--- config.mk ---
export PLATFORM = asap7
export DESIGN_NAME = btb_update_ctrl
export DESIGN_NICKNAME = d
export VERILOG_FILES = /design/src/rtl/btb_pkg.sv /design/src/rtl/btb_upd_queue.sv /design/src/rtl/btb_update_ctrl.sv
export SDC_FILE = /design/constraint.sdc
export NUM_CORES = 1
export LEC_CHECK = 0
export BUFFER_PORTS_ARGS = -buffer_cell BUFx2_ASAP7_75t_R
export CAP_MARGIN = 25
export CORE_ASPECT_RATIO = 2
export CORE_MARGIN = 1.2
export CORE_UTILIZATION = 56
export CORNER = TC
export CTS_BUF_LIST = BUFx16f_ASAP7_75t_R
export CTS_CLUSTER_SIZE = 10
export DETAILED_ROUTE_END_ITERATION = 16
export GPL_ROUTABILITY_DRIVEN = 0
export PLACE_DENSITY_LB_ADDON = 0.2
export SETUP_SLACK_MARGIN = 5.0
export SLEW_MARGIN = 30
export SYNTH_ARGS = -nofsm -noshare
export SYNTH_HDL_FRONTEND = slang
export SYNTH_SLANG_ARGS = --single-unit
--- constraint.sdc ---
# times in ps, capacitances in fF
create_clock -name clk -period 1060 [get_ports clk]
set_input_delay 212 -clock clk [delete_from_list [all_inputs] [get_ports clk]]
set_output_delay 212 -clock clk [all_outputs]
set_load 3 [all_outputs]
--- src/rtl/btb_pkg.sv ---
// Shared BTB types: update record, branch-type encoding and field widths.
// Used by the BTB itself and by the update controller that writes it.
package btb_pkg;

  localparam int PC_W  = 29;
  localparam int TGT_W = 30;

  typedef enum logic [1:0] {
    BT_COND = 2'd0,
    BT_JUMP = 2'd1,
    BT_CALL = 2'd2,
    BT_RET  = 2'd3
  } btype_e;

  typedef struct packed {
    logic [PC_W-1:0]  pc;
    logic [TGT_W-1:0] target;
    btype_e           btype;
  } btb_upd_t;

  typedef enum logic {
    ST_RUN   = 1'b0,
    ST_FLUSH = 1'b1
  } ctrl_state_e;

endpackage

--- src/rtl/btb_upd_queue.sv ---
// Circular update queue with a PC match port: a request whose PC is already
// queued overwrites that entry instead of allocating a new one.
module btb_upd_queue
  import btb_pkg::*;
#(
  parameter int DEPTH = 4
) (
  input  logic                   clk,
  input  logic                   rst,
  input  logic                   clr,
  input  logic                   enq,
  input  btb_upd_t               enq_data,
  input  logic                   deq,
  output btb_upd_t               head_data,
  output logic [$clog2(DEPTH):0] count
);

  localparam int AW = $clog2(DEPTH);

  btb_upd_t        mem_r [DEPTH];
  logic [AW-1:0]   head_r;
  logic [AW-1:0]   tail_r;
  logic [AW:0]     count_r;
  logic [DEPTH-1:0] live_s;
  logic            match_s;
  logic [AW-1:0]   match_idx_s;
  logic            alloc_s;

  // Live-entry mask and PC match; the entry leaving this cycle never matches.
  always_comb begin
    match_s     = 1'b0;
    match_idx_s = '0;
    for (int i = 0; i < DEPTH; i++) begin
      live_s[i] = ({1'b0, (AW'(i) - head_r)} < count_r) &&
                  !(deq && (AW'(i) == head_r));
      if (live_s[i] && (mem_r[i].pc == enq_data.pc) && !match_s) begin
        match_s     = 1'b1;
        match_idx_s = AW'(i);
      end else begin
        match_s     = match_s;
        match_idx_s = match_idx_s;
      end
    end
  end

  assign alloc_s = enq & ~match_s;

  // Pointer, occupancy and storage update.
  always_ff @(posedge clk or posedge rst) begin
    if (rst) begin
      head_r  <= '0;
      tail_r  <= '0;
      count_r <= '0;
      for (int i = 0; i < DEPTH; i++) begin
        mem_r[i] <= '0;
      end
    end else if (clr) begin
      head_r  <= '0;
      tail_r  <= '0;
      count_r <= '0;
    end else begin
      if (enq && match_s) begin
        mem_r[match_idx_s] <= enq_data;
      end else if (enq) begin
        mem_r[tail_r] <= enq_data;
        tail_r        <= tail_r + 1'b1;
      end
      if (deq) begin
        head_r <= head_r + 1'b1;
      end
      count_r <= count_r + {{AW{1'b0}}, alloc_s} - {{AW{1'b0}}, deq};
    end
  end

  assign head_data = mem_r[head_r];
  assign count     = count_r;

endmodule

--- src/rtl/btb_update_ctrl.sv ---
// BTB write sequencer: arbitrates resolve/commit updates into a coalescing
// queue, issues one filtered load per cycle and sequences BTB flushes.
module btb_update_ctrl
  import btb_pkg::*;
#(
  parameter int DEPTH = 4
) (
  input  logic                   clk,
  input  logic                   rst,
  input  logic                   r0_valid,
  output logic                   r0_ready,
  input  logic [PC_W-1:0]        r0_pc,
  input  logic [TGT_W-1:0]       r0_target,
  input  logic [1:0]             r0_btype,
  input  logic                   r1_valid,
  output logic                   r1_ready,
  input  logic [PC_W-1:0]        r1_pc,
  input  logic [TGT_W-1:0]       r1_target,
  input  logic [1:0]             r1_btype,
  input  logic                   hold,
  input  logic                   flush_req,
  output logic [PC_W-1:0]        btb_new_PC,
  output logic [TGT_W-1:0]       btb_new_target,
  output logic [1:0]             btb_new_btype,
  output logic                   btb_load,
  output logic                   btb_flush,
  output logic [$clog2(DEPTH):0] q_count
);

  localparam int CW = $clog2(DEPTH) + 1;

  ctrl_state_e state_r, next_state_s;
  logic        base_ready_s, acc0_s, acc1_s, enq_s;
  logic        clr_s, issue_s, filter_s;
  btb_upd_t    enq_data_s, head_s, data_r, last_r;
  logic        last_valid_r, btb_load_r, btb_flush_r;
  logic [CW-1:0] count_s;

  // Ready uses the registered count only, so a full queue never accepts.
  assign base_ready_s = ~rst & (state_r == ST_RUN) & ~flush_req &
                        (count_s < CW'(DEPTH));
  assign r0_ready = base_ready_s;
  assign r1_ready = base_ready_s & ~r0_valid;
  assign acc0_s   = r0_valid & r0_ready;
  assign acc1_s   = r1_valid & r1_ready;
  assign enq_s    = acc0_s | acc1_s;

  // Select the accepted requester's payload.
  always_comb begin
    enq_data_s = '0;
    if (acc0_s) begin
      enq_data_s.pc     = r0_pc;
      enq_data_s.target = r0_target;
      enq_data_s.btype  = btype_e'(r0_btype);
    end else begin
      enq_data_s.pc     = r1_pc;
      enq_data_s.target = r1_target;
      enq_data_s.btype  = btype_e'(r1_btype);
    end
  end

  btb_upd_queue #(.DEPTH(DEPTH)) u_queue (
    .clk       (clk),
    .rst       (rst),
    .clr       (clr_s),
    .enq       (enq_s),
    .enq_data  (enq_data_s),
    .deq       (issue_s),
    .head_data (head_s),
    .count     (count_s)
  );

  assign clr_s    = (state_r == ST_RUN) & flush_req;
  assign issue_s  = (state_r == ST_RUN) & ~flush_req & ~hold & (count_s != '0);
  assign filter_s = last_valid_r & (head_s == last_r);

  // Next-state logic; FLUSH lasts exactly one cycle.
  always_comb begin
    next_state_s = state_r;
    case (state_r)
      ST_RUN: begin
        if (flush_req) begin
          next_state_s = ST_FLUSH;
        end else begin
          next_state_s = ST_RUN;
        end
      end
      ST_FLUSH: next_state_s = ST_RUN;
      default:  next_state_s = ST_RUN;
    endcase
  end

  // State register.
  always_ff @(posedge clk or posedge rst) begin
    if (rst) begin
      state_r <= ST_RUN;
    end else begin
      state_r <= next_state_s;
    end
  end

  // Output and last-issued registers; a head equal to the last load is dropped.
  always_ff @(posedge clk or posedge rst) begin
    if (rst) begin
      data_r       <= '0;
      last_r       <= '0;
      last_valid_r <= 1'b0;
      btb_load_r   <= 1'b0;
      btb_flush_r  <= 1'b0;
    end else if (clr_s) begin
      last_valid_r <= 1'b0;
      btb_load_r   <= 1'b0;
      btb_flush_r  <= 1'b1;
    end else begin
      btb_flush_r <= 1'b0;
      if (issue_s && !filter_s) begin
        data_r       <= head_s;
        last_r       <= head_s;
        last_valid_r <= 1'b1;
        btb_load_r   <= 1'b1;
      end else begin
        btb_load_r <= 1'b0;
      end
    end
  end

  assign btb_new_PC     = data_r.pc;
  assign btb_new_target = data_r.target;
  assign btb_new_btype  = data_r.btype;
  assign btb_load       = btb_load_r;
  assign btb_flush      = btb_flush_r;
  assign q_count        = count_s;

endmodule
==> impl_metrics.json, run 1 <==
{
  "ctsLongestPathBuffers": 3,
  "max_stage_delay_ps": 83,
  "critical_path_peak_fanout": 76,
  "ys_types": 47,
  "routedWlPerCell_um": 3.425,
  "startpoint_type": "primary input",
  "critical_path_class": "primary input to flip-flop",
  "ctsHtreeMaxLevel": 2,
  "drt_drc_violations_left": 0,
  "layout.cells.non_filler": 3246,
  "rrSetupSlack_ps": 187,
  "cp-end-kind": "flip-flop",
  "cts_inserted_buffers": 37,
  "nFillCells": 3307,
  "clk_latency_ps": 77,
  "fmaxAchievable_mhz": 1030,
  "die_x_um": 19.85,
  "drtAntennaViolNets": 0,
  "clk_pin_slew_worst_paths_ps": 10,
  "cts-resized-gates": 0,
  "core-area_um2": 600.9,
  "async_flop_share": 1.000,
  "drt_first_pass_iters": 4,
  "timing.hold.ws_ps": 59.08,
  "total_power_mw": 2.109,
  "synth.most_common_cell": "DFFASRHQNx1",
  "syn_inst": 2604,
  "min_period_ps": 970.7,
  "cts_setup_buffers": 0,
  "routed_via_density": 8.764,
  "io_buffers": 195,
  "hold_viol": 0,
  "cts_sinks": 315,
  "crit_slowest_cell": "AND5x2",
  "hold_buffers": 0,
  "die_height_um": 37.30,
  "ys_top_cells_by_count": "315 x DFFASRHQNx1, 281 x INVx1, 232 x OA21x2",
  "crit_family": "simple AND/OR/NAND/NOR gates",
  "power_leakage_nw": 289.2,
  "drtIter0Drc": 708,
  "worstPathCellList": "BUFx2 > INVx8 > AND5x2 > BUFx10 > AND2x2 > AO21x1 > AO22x1 > OR4x1 > OR5x1 > AND3x1 > BUFx3 > BUFx6f > BUFx24 > BUFx24 > AND3x1 > AOI21x1",
  "finClkSkew_ps": 7.976,
  "dpl.cell_count": 3200,
  "synth.area.top_cells": "DFFASRHQNx1 35%, OA21x2 6.9%, AOI21x1 6.5%",
  "ys_seq_elements": 315,
  "worst_pin_slew_ps": 215.4,
  "critical_path_arrival_ps": 1020,
  "antennaDiodeCount": 0,
  "start_util": 0.5674,
  "rsz0062_at_grt": "no",
  "stdcell_area_um2": 377.7,
  "min_period_over_period": 0.9157,
  "grt_pass1_vias": 25350,
  "powerDensity_nw_per_um2": 5585,
  "max_slew_margin": 0.3269,
  "finalSetupTns_ps": 0,
  "grt_max_degree": 126,
  "synth_top_cell_area_share": 0.3502,
  "nNetsFinal": 3118,
  "setup_viol": 0,
  "vias": 28450,
  "layout-drive-gt1-share": 0.3087,
  "syn_area_um2": 341.0,
  "crit_buf_inv": 7,
  "syn_area_per_cell_um2": 0.1309,
  "placed_area_um2": 362.9,
  "outcome": "completed",
  "post-place-ws_ps": 135.5,
  "final_util": 0.6285,
  "synth_area_leader_cell": "DFFASRHQNx1",
  "cts_tree": "done",
  "row_count": 128,
  "worst_slack_ps": 89.34,
  "dieArea_um2": 740.3,
  "hold_class": "flip-flop to flip-flop",
  "hpwl_um": 7943,
  "seq_area_frac_synth": 0.3502,
  "area_growth_pct": 10.76,
  "track_usage": 0.1762,
  "synth_ff_type": "DFFASRHQNx1",
  "drt-total-wl_um": 11120,
  "ys_warn_count": 1,
  "cp.required_ps": 1109,
  "slew_violations": 0,
  "io_pins": 196,
  "ir_drop_mv": 1.910,
  "grt_pass1_wl_um": 15700,
  "grt-ovfl-total": 0,
  "root_buffer": "BUFx16f",
  "drv_cap": 0
}
where the power goes:
group	total, mW	switching (mW)	internal (mW)
clock network	0.397	0.151	0.246
logic	1.05	0.546	0.504
registers	0.663	0.136	0.526
registers in the layout (all words and copies together) (netlist names):
register,count
u_queue.mem_r,244
last_r,61
u_queue.count,3
u_queue.head_r,2
u_queue.tail_r,2
btb_flush,1
btb_load,1
last_valid_r,1
routing by layer:
layer | up-vias | GRT usage | wire length (um)
M1 | 9509 | - | -
M2 | 15780 | 0.3277 | 2866
M3 | 2659 | 0.3746 | 5659
M4 | 481 | 0.03631 | 1331
M5 | 12 | 0.1234 | 1242
M6 | 4 | 0.0001712 | 10
M7 | - | 0.001042 | 6
worst paths after layout:
check,from,end,cells after the start
worst min-delay path,u_queue.mem_r[220],u_queue.mem_r[220],1
worst max register to register,u_queue.count[2],u_queue.mem_r[47],15
worst max-delay path,rst,u_queue.mem_r[91],16
min in group asynchronous,rst,u_queue.mem_r[73],2
worst min register to register,u_queue.mem_r[220],u_queue.mem_r[220],1
max in group asynchronous,rst,u_queue.mem_r[226],4
final cells by class:
cell class | instances | area [um^2] | share of cell area
clock buffers | 38 | 12.19 | 0.03227
clock inverters | 2 | 0.4666 | 0.001235
inverters | 285 | 12.68 | 0.03359
multi-input cells | 1798 | 190.4 | 0.5042
flip-flops and latches | 315 | 119.4 | 0.3162
well taps | 256 | 7.465 | 0.01977
tie cells | 315 | 13.78 | 0.03648
repair buffers | 237 | 21.27 | 0.05632
layout by cell type (no fill, tap or decap), types with 28 or more instances in the layout:
master and instances:
AOI211x1 67, AOI21x1 191, DFFASRHQNx1 315, OR2x2 116, BUFx16f 38, OA211x2 64, AND4x1 56, AND3x1 177
NOR2x1 28, TIEHIx1 315, BUFx2 195, XNOR2x2 89, AND2x2 99, NAND2x1 130, INVx1 279, OAI21x1 40
OA21x2 232, AO21x1 191, OR4x1 52, OR3x1 129
cells by family (layout without fill, tap and decap cells):
logic type      after synthesis  after routing  synth area share
buf+inv                     490            562           0.09138
flops                       315            315            0.3502
compound gates              849            849            0.2811
simple gates                854            854            0.2325
fa+ha+maj                     3              3          0.001368
other cells                   1            315         0.0001283
xor+xnor                     92             92           0.04327
Power figures use the tool's default switching activity.
==> run 2: changes to the inputs <==
- ABC_AREA: unset -> 1
==> impl_metrics.json, run 2 <==
{
  "switching_power_mw": 1.163,
  "clk_latency_ps": 79,
  "min_from": "u_queue.tail_r[1]",
  "drt-total-wl_um": 12370,
  "cts-resized-gates": 0,
  "ir_drop_mv": 1.836,
  "io_buffers": 195,
  "syn_area_um2": 395.6,
  "io_pins": 196,
  "hold_class": "flip-flop to flip-flop",
  "vias": 30520,
  "synth_area_leader_cell": "DFFASRHQNx1",
  "max_slew_margin": 0.2185,
  "root_buffer": "BUFx16f",
  "drtAntennaViolNets": 0,
  "finClkSkew_ps": 9.786,
  "async_flop_share": 1.000,
  "max_stage_delay_ps": 76,
  "clk_pin_slew_worst_paths_ps": 11,
  "cts_inserted_buffers": 37,
  "grt_max_degree": 84,
  "dieArea_um2": 847.4,
  "intPower_mw": 1.335,
  "synth-xor-area-share": 0.01662,
  "hold_viol": 0,
  "track_usage": 0.1715,
  "ys_top_cells_by_count": "595 x NAND2x1, 539 x INVx1, 316 x NOR2x1",
  "drtIter0Drc": 545,
  "fmaxAchievable_mhz": 1185,
  "p_clk_frac": 0.162,
  "drt_first_pass_iters": 5,
  "layout_commonest_cell": "NAND2x1",
  "drv_cap": 0,
  "worstHoldEndpoint": "u_queue.tail_r[1]",
  "synth.area.top_cells": "DFFASRHQNx1 30%, NAND2x1 13%, OAI21x1 8.7%",
  "largest_register": "u_queue.mem_r",
  "power_leakage_nw": 292.6,
  "antennaDiodeCount": 0,
  "largest_register_ffs": 244,
  "outcome": "completed",
  "synth-compound-area-share": 0.2470,
  "syn_area_per_cell_um2": 0.1224,
  "min_period_over_period": 0.7964,
  "worst_pin_slew_ps": 250.1,
  "yosys.area_share.simple": 0.3323,
  "grt-ovfl-total": 0,
  "syn_inst": 3232,
  "synth_ff_type": "DFFASRHQNx1",
  "row_count": 138,
  "die_height_um": 39.99,
  "r2r_start": "u_queue.count[2]",
  "cts_setup_buffers": 0,
  "cts_tree": "done",
  "routed_via_density": 7.729,
  "switching_share": 0.4654,
  "area_growth_pct": 10.67,
  "ys_warn_count": 1,
  "setup_viol": 0,
  "final_util": 0.6271,
  "slew_violations": 0,
  "ys_types": 36,
  "ctsLongestPathBuffers": 3,
  "min_path_cells": 1,
  "seq_area_frac_synth": 0.3019,
  "critical_path_class": "primary input to flip-flop",
  "synth.most_common_cell": "NAND2x1",
  "critical_path_peak_fanout": 35,
  "finalSetupTns_ps": 0,
  "core-area_um2": 698.2,
  "reg2reg_to": "u_queue.mem_r[74]",
  "die_x_um": 21.19,
  "yosys.area_share.adder": 0.0005160,
  "hold_buffers": 0,
  "rsz0062_at_grt": "no",
  "p_comb_frac": 0.543,
  "routedWlPerCell_um": 3.132,
  "seqPwrFrac": 0.294,
  "ctsHtreeMaxLevel": 2,
  "startpoint_type": "primary input",
  "powerDensity_nw_per_um2": 5705,
  "layout-drive-gt1-share": 0.1389,
  "cp.required_ps": 1111,
  "crit_slowest_cell": "NAND2x2",
  "rrSetupSlack_ps": 261,
  "ys_seq_elements": 315,
  "nNetsFinal": 3800,
  "hpwl_um": 9284,
  "drt_drc_violations_left": 0,
  "start_util": 0.5666,
  "critical_path_arrival_ps": 896,
  "cts_sinks": 315,
  "min_period_ps": 844.1,
  "synth_top_cell_area_share": 0.3019,
  "worstPathCellList": "BUFx2 > NOR2x2 > NAND2x2 > BUFx10 > OAI21x1 > AOI21x1 > NOR2x1 > NAND2x1 > NOR2x1 > NAND2x1 > NOR2x1 > NAND2x2 > NAND2x2 > NOR2x2 > INVx2 > BUFx3 > OR3x1 > NAND2x1",
  "synth_comb_area_leader": "simple AND/OR/NAND/NOR gates",
  "grt_pass1_vias": 27760,
  "cp-end-kind": "flip-flop",
  "grt_pass1_wl_um": 17520,
  "reg2regPathDepth": 18,
  "layout_common_cells": "595 x NAND2x1, 538 x INVx1, 316 x NOR2x1"
}
[run 2: how the worst max path moves through the flow]
stage	start	slack, ps	cells past startpoint	to
2_1_floorplan	rst	62	20	u_queue.count[2]
3_3_place_gp	rst	181	18	u_queue.mem_r[71]
3_5_place_dp	rst	175	18	u_queue.mem_r[89]
4_1_cts	rst	255	18	u_queue.mem_r[89]
5_1_grt	rst	218	18	u_queue.mem_r[8]
6_report	rst	216	18	u_queue.mem_r[74]
[run 2: through the flow]
step / hold WS, ps / cells / setup slack, ps / power [mW] / cell area [um^2]
final: 66.57 / 3949 / 215.9 / 2.498 / 437.8
after global routing: 69.12 / 3949 / 218.4 / 2.571 / 437.8
after CTS: 66.51 / 3945 / 255.1 / 2.488 / 436.6
after detailed placement: 66.77 / 3904 / 174.6 / 2.083 / 423.8
after global placement: 64.18 / 3898 / 181.0 / 2.059 / 422.1
after floorplan: 62.37 / 3546 / 62.42 / 1.818 / 409.3
[run 2: worst max-delay path: cells and delay by family]
| kind | cells | cell delay [ps] |
|---|---|---|
| simple gates | 12 | 338 |
| buf+inv | 4 | 196 |
| compound gates | 2 | 96 |
[run 2: metal layers]
metal | track usage | up-vias | routed length (um)
M7 | 0 | - | 0
M6 | 0 | 0 | 4
M5 | 0.1149 | 4 | 1344
M4 | 0.03810 | 437 | 1396
M3 | 0.3769 | 2474 | 6434
M2 | 0.3069 | 16830 | 3190
M1 | - | 10780 | -
[run 2: kinds of logic after synthesis]
| family | Yosys count |
|---|---|
| adder cells (fa/ha/maj) | 1 |
| flip-flops | 315 |
| other | 1 |
| AO/OA/AOI/OAI | 860 |
| XOR/XNOR | 41 |
| AND/OR/NAND/NOR | 1294 |
| buffers and inverters | 720 |
[run 2: power groups by stage]
stage	clock, mW	combinational (mW)	sequential (mW)
detailed placement	0	1.34	0.739
floorplan	0	1.11	0.712
global route	0.417	1.41	0.744
global placement	0	1.32	0.734
CTS	0.405	1.35	0.733
finish	0.406	1.36	0.735
[run 2: layout make-up]
cell class                 count  area [um^2]
fill                        3851        260.4
multi-input combinational   2196        235.9
timing repair buffer         254        23.39
inverter                     552        24.51
sequential                   315        119.4
clock buffer                  39        12.51
tap                          276        8.048
clock inverter                 2       0.2333
tie                          315        13.78
==> run 3: changes to the inputs <==
- CORE_UTILIZATION: 56 -> 62
- clock period: 1060 -> 810 ps (I/O delays scaled with it)
==> impl_metrics.json, run 3 (synthesis gave the netlist of run 2 again) <==
{
  "outcome": "completed",
  "cts_setup_buffers": 0,
  "row_count": 131,
  "ctsHtreeMaxLevel": 2,
  "worstPathCellList": "BUFx3 > INVx3 > BUFx6f > OAI21x1 > AOI21x1 > NOR2x1 > NAND2x1 > NOR2x1 > NAND2x1 > NOR2x1 > NAND2x1 > NAND2x2 > NOR2x2 > BUFx3 > NAND2x1 > NOR2x1 > AO21x1",
  "die_x_um": 20.26,
  "start_util": 0.6295,
  "grt-ovfl-total": 0,
  "clk_pin_slew_worst_paths_ps": 10,
  "ir_drop_mv": 3.126,
  "cts_tree": "done",
  "slew_violations": 0,
  "crit_family": "simple AND/OR/NAND/NOR gates",
  "hold_viol": 0,
  "drt_drc_violations_left": 0,
  "largest_register_ffs": 244,
  "antennaDiodeCount": 0,
  "worst_pin_slew_ps": 234.2,
  "layout_commonest_cell": "NAND2x1",
  "fmaxAchievable_mhz": 1437,
  "total_power_mw": 3.249,
  "critical_path_peak_fanout": 60,
  "grt_max_degree": 102,
  "hold_buffers": 0,
  "area_growth_pct": 10.50,
  "core-area_um2": 628.4,
  "powerDensity_nw_per_um2": 7433,
  "max_slew_margin": 0.2680,
  "routed_via_density": 7.720,
  "placed_area_um2": 423.3,
  "finClkSkew_ps": 9.009,
  "hpwl_um": 9089,
  "nNetsFinal": 3806,
  "clk_latency_ps": 77,
  "drtIter0Drc": 600,
  "die_height_um": 38.12,
  "layout_common_cells": "595 x NAND2x1, 538 x INVx1, 316 x NOR2x1",
  "routedWlPerCell_um": 3.057,
  "hold_class": "flip-flop to flip-flop",
  "final_util": 0.6956,
  "crit_buf_inv": 4,
  "io_pins": 196,
  "drt_first_pass_iters": 5,
  "multiInputGateArea_um2": 235.9,
  "cp.required_ps": 873,
  "drv_cap": 0,
  "min_period_over_period": 0.8594,
  "min_period_ps": 696.1,
  "max_stage_delay_ps": 79,
  "cts_sinks": 315,
  "critical_path_class": "primary input to flip-flop",
  "cp-end-kind": "flip-flop",
  "crit_slowest_cell": "BUFx3",
  "rsz0062_at_grt": "no",
  "ctsLongestPathBuffers": 3,
  "vias": 30420,
  "dieArea_um2": 772.3,
  "stdcell_area_um2": 437.1,
  "setup_viol": 0,
  "critical_path_arrival_ps": 759,
  "finalSetupTns_ps": 0,
  "largest_register": "u_queue.mem_r",
  "io_buffers": 195,
  "drtAntennaViolNets": 0,
  "drt-total-wl_um": 12050,
  "cts-resized-gates": 0,
  "root_buffer": "BUFx16f",
  "grt_pass1_vias": 28460,
  "track_usage": 0.1854,
  "power_leakage_nw": 291.1,
  "startpoint_type": "primary input",
  "cts_inserted_buffers": 37,
  "nFillCells": 3429,
  "grt_pass1_wl_um": 17210,
  "layout-drive-gt1-share": 0.1400,
  "regArea_um2": 119.4
}
-- run 3: changes by cell type in the layout (fill, tap and decap cells not counted), sizes merged --
cell / before / now
BUF: 293 / 297
INV: 554 / 555
-- run 3: worst register-to-register path, stage by stage (launching register included) --
cell and delay (ps):
DFFASRHQNx1 104, INVx1 26, NOR2x1 17, BUFx3 59
INVx1 93, OAI21x1 50, INVx1 22, OAI21x1 13
NOR2x1 14, NAND2x1 16, NOR2x1 17, NAND2x1 18
NOR2x1 17, NOR2x1 20, NAND2x1 17, NOR2x2 40
BUFx10 58, NOR2x1 58, AO21x1 25
-- run 3: layout make-up --
cell class              count  area share
multi-input cells        2196      0.5397
flip-flops and latches    315      0.2732
inverters                 552     0.05607
repair buffers            260     0.05397
tie cells                 315     0.03152
clock buffers              37     0.02715
well taps                 262     0.01748
clock inverters             3   0.0008673
-- run 3: worst paths after layout --
path | startpoint | end | slack (ps) | depth (start not counted)
worst max-delay path | r0_valid | u_queue.mem_r[103] | 114 | 17
worst min-delay path | u_queue.tail_r[1] | u_queue.tail_r[1] | 66 | 1
worst max register to register | u_queue.head_r[0] | u_queue.mem_r[59] | 117 | 18
worst min register to register | u_queue.tail_r[1] | u_queue.tail_r[1] | 66 | 1
max in group asynchronous | rst | u_queue.mem_r[229] | 337 | 8
min in group asynchronous | rst | u_queue.mem_r[216] | 117 | 3
-- run 3: where the power goes --
group,total [mW],internal [mW],switching [mW]
combinational,1.77,0.643,1.13
sequential,0.965,0.771,0.195
clock,0.513,0.314,0.199
total,3.25,1.73,1.52
-- run 3: metal layers --
| layer | up-vias | track usage | routed length, um |
|---|---|---|---|
| M3 | 2603 | 0.4060 | 6272 |
| M2 | 16510 | 0.3239 | 2913 |
| M6 | 16 | 0.001216 | 8 |
| M4 | 479 | 0.04513 | 1493 |
| M7 | - | 0.01035 | 79 |
| M1 | 10790 | - | - |
| M5 | 16 | 0.1228 | 1278 |
-- run 3: metrics by stage --
step	std cells	hold slack [ps]	setup WS [ps]
after global placement	3894	65.76	83.49
after global routing	3940	68.49	114.8
after detailed placement	3896	65.80	73.01
after floorplan	3546	62.37	7.973
final	3940	66.05	113.9
after CTS	3936	65.74	149.0
